### src/rtl/ps2_mouse_packet_rx_if.sv
// Bus bundle between the PS/2 mouse receiver and its neighbours.
// The master side drives the PS/2 data line and enable and observes the
// decoded packet; the slave side is the receiver itself.
interface ps2_mouse_packet_rx_if #(
  parameter int PKT_CNT_W = 16
);
  logic                 PS2_DAT;
  logic                 enable;
  logic [8:0]           dx;
  logic [8:0]           dy;
  logic                 btn_left;
  logic                 btn_right;
  logic                 btn_middle;
  logic                 pkt_valid;
  logic                 frame_err;
  logic [PKT_CNT_W-1:0] pkt_count;
  logic [7:0]           err_count;

  modport master (
    output PS2_DAT, enable,
    input  dx, dy, btn_left, btn_right, btn_middle,
    input  pkt_valid, frame_err, pkt_count, err_count
  );

  modport slave (
    input  PS2_DAT, enable,
    output dx, dy, btn_left, btn_right, btn_middle,
    output pkt_valid, frame_err, pkt_count, err_count
  );
endinterface

### src/rtl/ps2_mouse_packet_rx.sv
// PS/2 mouse packet receiver: deserializes device-to-host frames sampled on
// the rising edge of PS2_CLK, validates start/odd-parity/stop, and assembles
// the 3-byte status/X/Y packet into signed 9-bit deltas plus button states.
module ps2_mouse_packet_rx #(
  parameter bit SAT_OVF   = 1'b1,
  parameter int PKT_CNT_W = 16
) (
  input logic                   PS2_CLK,
  input logic                   reset,
  ps2_mouse_packet_rx_if.slave  bus
);

  typedef enum logic [1:0] {
    IDLE   = 2'd0,
    DATA   = 2'd1,
    PARITY = 2'd2,
    STOP   = 2'd3
  } state_t;

  state_t               state_q, state_d;
  logic [2:0]           bit_cnt_q, bit_cnt_d;
  logic [7:0]           sr_q, sr_d;
  logic                 par_q, par_d;
  logic [1:0]           idx_q, idx_d;
  // Status byte minus the always-one sync bit: {ovf_y, ovf_x, sign_y, sign_x, mid, right, left}
  logic [6:0]           stat_q, stat_d;
  logic [7:0]           xbyte_q, xbyte_d;
  logic [8:0]           dx_q, dx_d;
  logic [8:0]           dy_q, dy_d;
  logic [2:0]           btn_q, btn_d;
  logic                 pkt_valid_q, pkt_valid_d;
  logic                 frame_err_q, frame_err_d;
  logic [PKT_CNT_W-1:0] pkt_count_q, pkt_count_d;
  logic [7:0]           err_count_q, err_count_d;

  logic                 byte_ok;
  logic [8:0]           dx_pkt;
  logic [8:0]           dy_pkt;
  logic [7:0]           err_count_inc;

  // Stop bit must be high and data plus parity must hold an odd number of ones.
  assign byte_ok       = bus.PS2_DAT & (^{sr_q, par_q});
  assign err_count_inc = (err_count_q == 8'hFF) ? err_count_q : err_count_q + 8'd1;

  // Bit FSM state register.
  always_ff @(posedge PS2_CLK) begin
    if (reset) state_q <= IDLE;
    else       state_q <= state_d;
  end

  // Bit FSM next-state: one PS2_DAT sample per edge, forced idle while disabled.
  always_comb begin
    state_d = state_q;
    if (!bus.enable) begin
      state_d = IDLE;
    end else begin
      case (state_q)
        IDLE:    if (!bus.PS2_DAT) state_d = DATA;
        DATA:    if (bit_cnt_q == 3'd7) state_d = PARITY;
        PARITY:  state_d = STOP;
        STOP:    state_d = IDLE;
        default: state_d = IDLE;
      endcase
    end
  end

  // Deltas for a packet completing now; the Y byte is the one in the shifter.
  always_comb begin
    dx_pkt = {stat_q[3], xbyte_q};
    dy_pkt = {stat_q[4], sr_q};
    if (SAT_OVF && stat_q[5]) dx_pkt = stat_q[3] ? 9'h100 : 9'h0FF;
    if (SAT_OVF && stat_q[6]) dy_pkt = stat_q[4] ? 9'h100 : 9'h0FF;
  end

  // FSM outputs: shifter, packet assembler, output register loads and counters.
  always_comb begin
    bit_cnt_d   = bit_cnt_q;
    sr_d        = sr_q;
    par_d       = par_q;
    idx_d       = idx_q;
    stat_d      = stat_q;
    xbyte_d     = xbyte_q;
    dx_d        = dx_q;
    dy_d        = dy_q;
    btn_d       = btn_q;
    pkt_valid_d = 1'b0;
    frame_err_d = 1'b0;
    pkt_count_d = pkt_count_q;
    err_count_d = err_count_q;
    if (!bus.enable) begin
      idx_d     = 2'd0;
      bit_cnt_d = 3'd0;
    end else begin
      case (state_q)
        IDLE: begin
          bit_cnt_d = 3'd0;
        end
        DATA: begin
          sr_d      = {bus.PS2_DAT, sr_q[7:1]};
          bit_cnt_d = bit_cnt_q + 3'd1;
        end
        PARITY: begin
          par_d = bus.PS2_DAT;
        end
        STOP: begin
          if (!byte_ok) begin
            // Broken frame: drop any partial packet and resync on a status byte.
            frame_err_d = 1'b1;
            err_count_d = err_count_inc;
            idx_d       = 2'd0;
          end else begin
            case (idx_q)
              2'd0: begin
                if (sr_q[3]) begin
                  stat_d = {sr_q[7:4], sr_q[2:0]};
                  idx_d  = 2'd1;
                end else begin
                  // Not a status byte: we are out of step with the device.
                  frame_err_d = 1'b1;
                  err_count_d = err_count_inc;
                end
              end
              2'd1: begin
                xbyte_d = sr_q;
                idx_d   = 2'd2;
              end
              default: begin
                dx_d        = dx_pkt;
                dy_d        = dy_pkt;
                btn_d       = stat_q[2:0];
                pkt_valid_d = 1'b1;
                pkt_count_d = pkt_count_q + PKT_CNT_W'(1);
                idx_d       = 2'd0;
              end
            endcase
          end
        end
        default: ;
      endcase
    end
  end

  // Datapath and output registers.
  always_ff @(posedge PS2_CLK) begin
    if (reset) begin
      bit_cnt_q   <= 3'd0;
      sr_q        <= 8'd0;
      par_q       <= 1'b0;
      idx_q       <= 2'd0;
      stat_q      <= 7'd0;
      xbyte_q     <= 8'd0;
      dx_q        <= 9'd0;
      dy_q        <= 9'd0;
      btn_q       <= 3'd0;
      pkt_valid_q <= 1'b0;
      frame_err_q <= 1'b0;
      pkt_count_q <= '0;
      err_count_q <= 8'd0;
    end else begin
      bit_cnt_q   <= bit_cnt_d;
      sr_q        <= sr_d;
      par_q       <= par_d;
      idx_q       <= idx_d;
      stat_q      <= stat_d;
      xbyte_q     <= xbyte_d;
      dx_q        <= dx_d;
      dy_q        <= dy_d;
      btn_q       <= btn_d;
      pkt_valid_q <= pkt_valid_d;
      frame_err_q <= frame_err_d;
      pkt_count_q <= pkt_count_d;
      err_count_q <= err_count_d;
    end
  end

  assign bus.dx         = dx_q;
  assign bus.dy         = dy_q;
  assign bus.btn_left   = btn_q[0];
  assign bus.btn_right  = btn_q[1];
  assign bus.btn_middle = btn_q[2];
  assign bus.pkt_valid  = pkt_valid_q;
  assign bus.frame_err  = frame_err_q;
  assign bus.pkt_count  = pkt_count_q;
  assign bus.err_count  = err_count_q;

endmodule

### src/flat_wrapper.sv
// flat-port wrapper written by rule: the top's interface ports become plain ports
module ps2_mouse_packet_rx_flat 
#(
  parameter bit SAT_OVF   = 1'b1,
  parameter int PKT_CNT_W = 16
)
  (PS2_CLK, reset, bus_PS2_DAT, bus_enable, bus_dx, bus_dy, bus_btn_left, bus_btn_right, bus_btn_middle, bus_pkt_valid, bus_frame_err, bus_pkt_count, bus_err_count);
  ps2_mouse_packet_rx_if #(.PKT_CNT_W(PKT_CNT_W)) bus_i ();
  input logic PS2_CLK;
  input logic reset;
  input wire logic [$bits(bus_i.PS2_DAT)-1:0] bus_PS2_DAT;
  input wire logic [$bits(bus_i.enable)-1:0] bus_enable;
  output wire logic [$bits(bus_i.dx)-1:0] bus_dx;
  output wire logic [$bits(bus_i.dy)-1:0] bus_dy;
  output wire logic [$bits(bus_i.btn_left)-1:0] bus_btn_left;
  output wire logic [$bits(bus_i.btn_right)-1:0] bus_btn_right;
  output wire logic [$bits(bus_i.btn_middle)-1:0] bus_btn_middle;
  output wire logic [$bits(bus_i.pkt_valid)-1:0] bus_pkt_valid;
  output wire logic [$bits(bus_i.frame_err)-1:0] bus_frame_err;
  output wire logic [$bits(bus_i.pkt_count)-1:0] bus_pkt_count;
  output wire logic [$bits(bus_i.err_count)-1:0] bus_err_count;
  assign bus_i.PS2_DAT = bus_PS2_DAT;
  assign bus_i.enable = bus_enable;
  assign bus_dx = bus_i.dx;
  assign bus_dy = bus_i.dy;
  assign bus_btn_left = bus_i.btn_left;
  assign bus_btn_right = bus_i.btn_right;
  assign bus_btn_middle = bus_i.btn_middle;
  assign bus_pkt_valid = bus_i.pkt_valid;
  assign bus_frame_err = bus_i.frame_err;
  assign bus_pkt_count = bus_i.pkt_count;
  assign bus_err_count = bus_i.err_count;
  ps2_mouse_packet_rx #(.SAT_OVF(SAT_OVF), .PKT_CNT_W(PKT_CNT_W)) u_core (.PS2_CLK(PS2_CLK), .reset(reset), .bus(bus_i));
endmodule
### config.mk
export PLATFORM = asap7
export DESIGN_NAME = ps2_mouse_packet_rx_flat
export DESIGN_NICKNAME = d
export VERILOG_FILES = /design/src/rtl/ps2_mouse_packet_rx_if.sv /design/src/rtl/ps2_mouse_packet_rx.sv /design/src/flat_wrapper.sv
export SDC_FILE = /design/constraint.sdc
export NUM_CORES = 1
export LEC_CHECK = 0
export ABC_CLOCK_PERIOD_IN_PS = 340
export BUFFER_PORTS_ARGS = -buffer_cell BUFx2_ASAP7_75t_R
export CORE_ASPECT_RATIO = 0.9
export CORE_MARGIN = 1
export CORE_UTILIZATION = 50
export CORNER = BC
export DETAILED_ROUTE_END_ITERATION = 6
export GPL_TIMING_DRIVEN = 0
export PLACE_DENSITY = 0.69
export SLEW_MARGIN = 10
export SYNTH_ARGS = -nofsm -noshare
export SYNTH_HDL_FRONTEND = slang
export SYNTH_SLANG_ARGS = --single-unit
### constraint.sdc
# times in ps, capacitances in fF
create_clock -name PS2_CLK -period 340 [get_ports PS2_CLK]
set_input_delay 51 -clock PS2_CLK [delete_from_list [all_inputs] [get_ports PS2_CLK]]
set_output_delay 51 -clock PS2_CLK [all_outputs]
set_load 5 [all_outputs]
# ---- Word-level counts from Yosys, hierarchy flattened
# Cells that the tools add are included.
dict set report word_totals {
  regBits 78
  output_inout_bits 47
  wordCells 68
  input_bits 4
}
dict set report classes {
  reduce_logical 16
  mux 19
  n_bitwise 5
  n_eq_ne 11
  add_sub_neg 3
}
# cell count
set op_table {}
lappend op_table {{$mux 9} 4}
lappend op_table {{$mux 8} 4}
lappend op_table {{$add 16x1->16 const B} 1}
lappend op_table {{$reduce_and 4->1} 3}
lappend op_table {{$reduce_xor 9->1} 1}
lappend op_table {{$add 8x1->8 const B} 1}
lappend op_table {{$eq 8x8->1 const B} 1}
lappend op_table {{$mux 2} 4}
lappend op_table {{$pmux 2 s4} 1}
lappend op_table {{$reduce_and 2->1} 4}
lappend op_table {{$ne 2x2->1 const B} 3}
lappend op_table {{$pmux 3 s2} 1}
lappend op_table {{$reduce_and 5->1} 1}
lappend op_table {{$eq 2x1->1 const B} 2}
lappend op_table {{$eq 2x2->1 const B} 2}
lappend op_table {{$logic_not 2->1} 2}
lappend op_table {{$mux 1} 4}
lappend op_table {{$not 1->1} 4}
lappend op_table {{$pmux 2 s2} 1}
lappend op_table {{$reduce_or 2->1} 2}
lappend op_table {{$reduce_or 4->1} 1}
lappend op_table {{$add 3x1->3 const B} 1}
lappend op_table {{$eq 3x3->1 const B} 1}
lappend op_table {{$ne 3x2->1 const B} 1}
lappend op_table {{4 further kinds} 4}

# ---- Logic depth before layout (Yosys ltp)
# Gate-level depths: netlist of run 1.
dict set report logic_depth {
  depth_word 5
  mapped_depth 10
  ltp_nobuf 7
}

# ---- Worst setup path after synthesis of run 1
# No wires, ideal clock.
dict set report synth_timing {
  path_kind {flip-flop to flip-flop}
  startpoint {register u_core.pkt_count_q[0], in the netlist u_core.bus.pkt_count[0]}
  endpoint {register u_core.pkt_count_q[14], in the netlist u_core.bus.pkt_count[14]}
  path_stages_with_launch 7
  required_ps 329.9
  t_arrival_ps 249.6
  setup_slack_ps 80.3
  cell_sequence {DFFHQNx1 OR4x2 OR5x1 OR4x2 OR5x1 OR3x1 OA211x2}
}
dict set report synth_between {
  elab_chain_len 1
}
# item line_no
set synth_rtl {}
lappend synth_rtl {{start: declaration} ps2_mouse_packet_rx.sv:33} ;# logic [PKT_CNT_W-1:0] pkt_count_q, pkt_count_d;
lappend synth_rtl {{start signal: assignment} ps2_mouse_packet_rx.sv:171} ;# pkt_count_q <= pkt_count_d;
lappend synth_rtl {{$add 16x1->16} ps2_mouse_packet_rx.sv:132} ;# pkt_count_d = pkt_count_q + PKT_CNT_W'(1);
# Every way passes these cells.
# A chain may end at the register's enable or synchronous reset.

# ---- Final worst setup path of run 1
dict set report layout_timing {
  startpoint {register u_core.pkt_count_q[0], in the netlist u_core.bus.pkt_count[0]}
  endpoint {register u_core.pkt_count_q[15], in the netlist u_core.bus.pkt_count[15]}
}
# The elaborated chain is that of the path after synthesis.

==> results of run 1 <==
## sequential cells by signal (all words and copies together), names as in the netlist
signal                flops
u_core.bit_cnt_q          3
u_core.btn_q              3
u_core.bus.dx             9
u_core.bus.dy             9
u_core.bus.err_count      8
u_core.bus.frame_err      1
u_core.bus.pkt_count     16
u_core.bus.pkt_valid      1
u_core.idx_q              2
u_core.par_q              1
u_core.sr_q               8
u_core.stat_q             7
u_core.state_q            2
u_core.xbyte_q            8
## layout by cell type, fill, tap and decap left out
cell      netlist  layout
DFFHQNx1       78      78
INVx1          72      72
BUFx2          17      67
OA211x2        44      44
NAND2x1        22      22
AOI211x1       19      19
AND2x2         14      14
OR3x1          13      13
XNOR2x2        13      13
OAI21x1        13      13
AND3x1         12      12
AO21x1          9       9
BUFx4           0       9
OA21x2          8       8
OR4x1           8       8
AOI21x1         8       8
NOR2x1          7       7
OR5x1           7       7
OR2x2           5       5
BUFx3           5       5
AND4x1          3       3
OR4x2           3       3
INVx3           0       3
XOR2x2          2       2
AND5x1          2       2
AO22x1          2       2
BUFx24          0       2
XNOR2x1         1       1
BUFx4f          1       1
AO221x1         1       1
OAI22x1         1       1
OR3x2           1       1
BUFx12          0       1
## metrics by stage
| step | hold WS [ps] | utilization (%) |
|---|---|---|
| after CTS | 22.3 | 59.4 |
| after detailed placement | 35.7 | 57.1 |
| final | 23.1 | 59.4 |
| after global routing | 21.0 | 59.4 |
| after global placement | 35.3 | 57.1 |
| after floorplan | 34.3 | - |
## worst max-delay path, cell delays in order, from the launching register on
cell	delay (ps)
DFFHQNx1	50
OR4x2	43
OR5x1	44
OR4x2	40
OR5x1	38
OR3x1	24
AND3x1	14
OR2x2	16
## final cells by class
class                      instances  area, um2
timing repair buffer              49       3.57
tap                               70       2.04
clock inverter                     3      0.219
fill                             543       41.3
clock buffer                      13       2.10
sequential                        78       22.7
buffer                            23       1.79
multi-input combinational        218       24.7
inverter                          72       3.15
## power by group through the flow
stage	registers, mW	clock network [mW]	logic, mW
2_1_floorplan	0.362	0	0.0357
3_3_place_gp	0.362	0	0.0413
3_5_place_dp	0.362	0	0.0414
4_1_cts	0.349	0.298	0.0416
5_1_grt	0.348	0.308	0.0433
6_report	0.349	0.295	0.0419
## metal layers
layer / up-vias / track usage [%] / routed length, um
M3: 164 / 13.8 / 417
M5: 0 / 2.47 / 29
M6: 0 / 0 / 0
M1: 1453 / - / -
M7: - / 0 / 0
M4: 37 / 2.76 / 74
M2: 1957 / 18.1 / 385
## final timing paths
kind,from,to,slack [ps],cells past startpoint
worst max-delay path,u_core.bus.pkt_count[0]$_SDFFE_PP0P_,u_core.bus.pkt_count[15]$_SDFFE_PP0P_,68,7
worst max register to register,u_core.bus.pkt_count[0]$_SDFFE_PP0P_,u_core.bus.pkt_count[15]$_SDFFE_PP0P_,68,7
worst min-delay path,reset,u_core.xbyte_q[2]$_SDFFE_PP0P_,23,3
worst min register to register,u_core.xbyte_q[6]$_SDFFE_PP0P_,u_core.xbyte_q[6]$_SDFFE_PP0P_,36,1
## cell families (layout without fill, tap and decap cells)
group	Yosys count	count (layout)	synth area share, %
AO/OA/AOI/OAI	105	105	25.0
XOR/XNOR	16	16	4.93
buffers and inverters	95	160	9.44
flip-flops	78	78	43.5
AND/OR/NAND/NOR	97	97	17.2
==> flow_summary.ini, run 1 <==
[status]
status = complete, no violations

[power]
p_clk_share_pct = 43.0
power_uw = 685
p_int_uw = 533
power_frac_seq_pct = 50.9
p_switching_uw = 153
worst_ir_drop_vdd_uv = 4010
switching_share_pct = 22.3
p_leak_nw = 38.8
p_per_area_nw_per_um2 = 11400
p_comb_share_pct = 6.1

[sta]
clock.fmax_ghz = 3.68
final_hold_viol_count = 0
setup_viol_count_final = 0
min_period_ps = 272
fin_ws_ps = 68.4
rsz0062_at_grt = false
relSlewSlack_pct = 84.0
fin_skew_ps = 2.90
slew_viol_final = 0
tightest_slew_ps = 51.2
tns_ps = 0
period_share_pct = 79.9

[logic_synthesis]
synth_nets = 395
syn_area_um2 = 52.3
synthTopCellsByCount = DFFHQNx1, INVx1, OA211x2
synth.area.top_cells = DFFHQNx1, OA211x2, AOI211x1, INVx1, XNOR2x2
synthArstFlopShare_pct = 0
synth_cells = 391
synth_top_area_share_pct = 43.5
synth.largest_area_cell = DFFHQNx1
ys_warn_count = 1
ys_seq_area_share_pct = 43.5
synth-seq-cells = 78
yosys.cell_types.count = 29
ys.flop_type = DFFHQNx1
yosysMostFrequentCell = DFFHQNx1
syn_area_per_cell_um2 = 0.134

[cts]
cts_tree = built
htree_levels = 3
ctsRootBufferMaster = BUFx4
cts_resized = 0
post-cts-setup-buffers = 0
cts_num_sinks = 78
max-clock-path-buffers = 2
cts_buffers = 9
clk_pin_slew_ps = 19
hold_buffers = 0
clk_latency_ps = 47

[place]
place_area_um2 = 58.0
gp_congestion = 0.566
place_hpwl_um = 661
place_worst_setup_slack_ps = 69.7
dp_cells = 510
io_buffers = 49

[floorplanning]
core_area_um2 = 102
start_util_pct = 51.5
rows = 35
die_h_um = 11.7
die-area_um2 = 150
ios = 51
die_w_um = 12.8

[critical_path]
required_ps = 386
cp.arrival_ps = 317
start_kind = flop
end_kind = flop
critPathKind = flop to flop
worstPathMaxFanout = 6

[grt]
grt_pass1_wl_um = 1490
grt_pass1_vias = 3236
grt_max_degree = 14
grt-ovfl-total = 0
grtUsageTotal_pct = 7.56

[routing]
dr.pass1.iters = 4
dr_total_vias = 3611
routedWlPerCell_um = 1.72
drc = 0
vias_per_cell = 6.87
drt_iter0_drc = 74
ant_nets = 0
wl_um = 907

[layout]
finalNonFillerCells = 526
drive_gt1_share_pct = 39.0
num_antenna_cells = 0
design_area_um2 = 60.3
fin_nets = 455
area_delta_synth_final_pct = 15.2

[hold_path]
hold_class = primary input to flop

[run]
cap_violations = 0
Power figures use the tool's default switching activity.
==> run 2: changes to the inputs <==
ABC_CLOCK_PERIOD_IN_PS = 260   (was 340)
clock period = 260 ps   (was 340 ps; I/O delays follow)
==> run 2 against run 1 <==
Non-clock buffer count rose by 5. Critical path depth did not move. Sequential power rose by 31%. Die area did not move. Worst setup slack got worse by 63 ps. Final area rose by 1.0%. Clock power rose by 31%. Global-route usage rose by 0.070 points. Clock skew barely moved. Total power rose by 31%.
==> flow_summary.ini, run 2 (same netlist as run 1, synthesis figures left out) <==
[sta]
setup_viol_count_final = 0
period_share_pct = 97.9
tns_ps = 0
relSlewSlack_pct = 84.1
tightest_slew_ps = 50.9
rsz0062_at_grt = false
fin_skew_ps = 2.90
whs_ps = 11.9
final_hold_viol_count = 0
min_period_ps = 255
clock.fmax_ghz = 3.93
slew_viol_final = 0

[routing]
routedWlPerCell_um = 1.73
ant_nets = 0
wl_um = 919
drc = 0
dr_total_vias = 3641
vias_per_cell = 6.86
drt_iter0_drc = 66
dr.pass1.iters = 3

[cts]
hold_buffers = 0
cts_num_sinks = 78
ctsRootBufferMaster = BUFx4
clk_latency_ps = 47
cts_tree = built
cts_buffers = 9
clk_pin_slew_ps = 19
max-clock-path-buffers = 2
htree_levels = 3

[place]
gp_congestion = 0.566
place_area_um2 = 58.0
io_buffers = 49
place_hpwl_um = 661

[grt]
grt_pass1_wl_um = 1500
grtUsagem3_pct = 14.0
grt_util_m2_pct = 18.3
gr-max-usage-layer = M2
grt_max_degree = 14
globalRoutem4Util_pct = 2.76
grt-ovfl-total = 0
grtUsageTotal_pct = 7.63
grt_pass1_vias = 3264

[critical_path]
critPathKind = flop to flop
end_kind = flop
worstPathMaxFanout = 6
required_ps = 306
cp.arrival_ps = 300
reg2reg_slack_ps = 5
start_kind = flop

[power]
p_per_area_nw_per_um2 = 14700
worst_ir_drop_vdd_uv = 5250
p_leak_nw = 40.0

[hold_path]
hold_class = primary input to flop

[floorplanning]
ios = 51
die_w_um = 12.8
core_area_um2 = 102
rows = 35
start_util_pct = 51.5
die_h_um = 11.7
die-area_um2 = 150

[run]
cap_violations = 0

[layout]
final_common_cell = DFFHQNx1
fin_nets = 460
area_delta_synth_final_pct = 16.3
num_antenna_cells = 0
most-common-layout-cells = DFFHQNx1, INVx1, BUFx2
design_area_um2 = 60.9
drive_gt1_share_pct = 40.1
largest_register_ffs = 16

[status]
status = complete, no violations
-- run 2: cell types whose count changed in the layout (fill, tap and decap cells not counted) --
cell      delta
NOR2x1       -1
DFFHQNx2     +1
BUFx6f       +1
BUFx2        -3
NOR2x2       +1
DFFHQNx1     -1
BUFx3        +7
-- run 2: per-layer routing --
layer	wire length [um]	share of wire, %
M7	0	0
M6	0	0
M5	29	3.2
M4	75	8.2
M3	424	46
M2	390	42
-- run 2: per-stage QoR --
| stage | worst slack (ps) | utilization, % | instances | total power [mW] |
|---|---|---|---|---|
| after floorplan | 0.292 | - | 391 | 0.520 |
| after global placement | -10.4 | 57.1 | 510 | 0.527 |
| after detailed placement | -10.3 | 57.1 | 510 | 0.528 |
| after CTS | 0.182 | 59.6 | 528 | 0.901 |
| after global routing | 1.08 | 60.0 | 531 | 0.916 |
| final | 5.37 | 60.0 | 531 | 0.897 |
-- run 2: critical path, cell delays in order (launching register included) --
cell and delay (ps):
DFFHQNx1 42, OR4x2 41, OR5x1 38, OR4x2 39, OR5x1 38, OR3x1 24
AND3x1 14, OR2x2 16
-- run 2: worst paths after layout --
kind	from	endpoint	cells past startpoint
min reg2reg	u_core.xbyte_q[6]$_SDFFE_PP0P_	u_core.xbyte_q[6]$_SDFFE_PP0P_	1
max reg2reg	u_core.bus.pkt_count[2]$_SDFFE_PP0P_	u_core.bus.pkt_count[15]$_SDFFE_PP0P_	7
max	u_core.bus.pkt_count[2]$_SDFFE_PP0P_	u_core.bus.pkt_count[15]$_SDFFE_PP0P_	7
min	reset	u_core.xbyte_q[2]$_SDFFE_PP0P_	3
-- run 2: timing repair --
item                                    4_1_cts  5_1_grt
endpoints found under the setup margin       12       19
pin swaps                                     0        1
setup buffers                                 2        3
resized for setup                             3        4
-- run 2: area by class of cell --
| class | count | area (um2) |
|---|---|---|
| Clock buffer | 13 | 2.10 |
| Inverter | 72 | 3.15 |
| Clock inverter | 3 | 0.219 |
| Buffer | 23 | 1.90 |
| Timing Repair Buffer | 54 | 4.01 |
| Multi-Input combinational cell | 218 | 24.7 |
| Tap cell | 70 | 2.04 |
| Fill cell | 545 | 40.7 |
| Sequential cell | 78 | 22.8 |
-- run 2: where the power goes --
group / leakage (nW) / switching (mW) / internal (mW)
sequential: 12.9 / 0.00306 / 0.453
clock: 2.02 / 0.164 / 0.221
combinational: 25.0 / 0.0334 / 0.0229
==> run 3: changes to the inputs <==
GPL_ROUTABILITY_DRIVEN = 0   (was default)
RECOVER_POWER = 100   (was default)
==> run 3 against run 2 <==
Via count unchanged. Utilization about the same. Final area about the same. Routed wire length unchanged. Fmax unchanged. Total power about the same. Final cell count unchanged. Non-clock buffer count unchanged. Flip-flop and latch count unchanged. Critical path type unchanged. Largest cell class unchanged. Largest power group unchanged.
==> flow_summary.ini, run 3 (same netlist as run 1, synthesis figures left out) <==
[layout]
area_delta_synth_final_pct = 16.2
finalNonFillerCells = 531
fin_nets = 460
drive_gt1_share_pct = 40.1
num_antenna_cells = 0
final_common_cell = DFFHQNx1
largest_register_ffs = 16
most-common-layout-cells = DFFHQNx1, INVx1, BUFx2
design_area_um2 = 60.8

[sta]
relSlewSlack_pct = 84.1
min_period_ps = 255
rsz0062_at_grt = false
setup_viol_count_final = 0
tightest_slew_ps = 50.9
period_share_pct = 97.9
slew_viol_final = 0
fin_skew_ps = 2.90
tns_ps = 0
final_hold_viol_count = 0
clock.fmax_ghz = 3.93

[critical_path]
worstPathMaxFanout = 6
critPathKind = flop to flop
cp.arrival_ps = 300
required_ps = 306
start_kind = flop
cp_cell_sequence = OR4x2 -> OR5x1 -> OR4x2 -> OR5x1 -> OR3x1 -> AND3x1 -> OR2x2
end_kind = flop
critPathMaxStageDelay_ps = 42
crit_slowest_cell = DFFHQNx1

[power]
p_int_uw = 697
p_clk_share_pct = 42.9
power_uw = 897
p_per_area_nw_per_um2 = 14700
p_leak_nw = 39.8
p_comb_share_pct = 6.3
switching_share_pct = 22.3
worst_ir_drop_vdd_uv = 5250
power_frac_seq_pct = 50.8
p_switching_uw = 200

[cts]
htree_levels = 3
cts_tree = built
ctsRootBufferMaster = BUFx4
cts_num_sinks = 78
cts_buffers = 9
clk_pin_slew_ps = 19
hold_buffers = 0
clk_latency_ps = 47
max-clock-path-buffers = 2

[floorplanning]
rows = 35
die_w_um = 12.8
ios = 51
start_util_pct = 51.5
die-area_um2 = 150
die_h_um = 11.7
core_area_um2 = 102

[grt]
grt_pass1_vias = 3264
grt_pass1_wl_um = 1500
gr-max-usage-layer = M2
grt_max_degree = 14
grt-ovfl-total = 0
grtUsagem3_pct = 14.0
globalRoutem4Util_pct = 2.76
grtUsageTotal_pct = 7.63
grt_util_m2_pct = 18.3

[hold_path]
hold_class = primary input to flop

[place]
dp_cells = 510
place_hpwl_um = 661
io_buffers = 49
place_area_um2 = 58.0

[routing]
drt_iter0_drc = 66
dr.pass1.iters = 3
vias_per_cell = 6.86
drc = 0
wl_um = 919
ant_nets = 0
dr_total_vias = 3641
routedWlPerCell_um = 1.73

[run]
cap_violations = 0

[status]
status = complete, no violations
-- run 3: per-stage QoR --
step	hold slack (ps)	utilization, %	worst slack, ps
after floorplan	34.3	-	0.292
after global placement	35.3	57.1	-10.4
after detailed placement	35.7	57.1	-10.3
after CTS	10.3	59.6	0.182
after global routing	9.00	59.9	1.08
final	11.9	59.9	5.37
-- run 3: final timing paths --
| check | startpoint | end | slack (ps) | cells past startpoint |
|---|---|---|---|---|
| max | u_core.bus.pkt_count[2]$_SDFFE_PP0P_ | u_core.bus.pkt_count[15]$_SDFFE_PP0P_ | 5 | 7 |
| min | reset | u_core.xbyte_q[2]$_SDFFE_PP0P_ | 12 | 3 |
| max reg2reg | u_core.bus.pkt_count[2]$_SDFFE_PP0P_ | u_core.bus.pkt_count[15]$_SDFFE_PP0P_ | 5 | 7 |
| min reg2reg | u_core.xbyte_q[6]$_SDFFE_PP0P_ | u_core.xbyte_q[6]$_SDFFE_PP0P_ | 36 | 1 |
-- run 3: final cells by class --
type	count	area (um2)
Buffer	23	1.88
Tap cell	70	2.04
Clock inverter	3	0.219
Sequential cell	78	22.8
Clock buffer	13	2.10
Timing Repair Buffer	54	3.98
Inverter	72	3.15
Multi-Input combinational cell	218	24.7
Fill cell	546	40.7
-- run 3: what timing repair did --
action / in CTS / in global routing
setup endpoints to repair: 12 / 19
pin swaps: 0 / 1
endpoints found under the hold margin: 0 / 0
resized for setup: 3 / 4
setup buffers: 2 / 3
-- run 3: routing by layer --
metal / up-vias / wire (um)
M7: - / 0
M6: 0 / 0
M5: 0 / 29
M4: 36 / 75
M3: 164 / 424
M2: 1978 / 390
M1: 1463 / -
-- run 3: power groups by stage --
stage	sequential (mW)	clock (mW)	combinational (mW)
6_report	0.456	0.385	0.0563
5_1_grt	0.455	0.403	0.0580
4_1_cts	0.456	0.390	0.0552
3_5_place_dp	0.474	0	0.0542
3_3_place_gp	0.474	0	0.0540
2_1_floorplan	0.473	0	0.0467
-- run 3: critical path, delay by kind of cell, from the launching register on --
kind | cells | cell delay (ps)
flops | 1 | 42
simple gates | 7 | 209
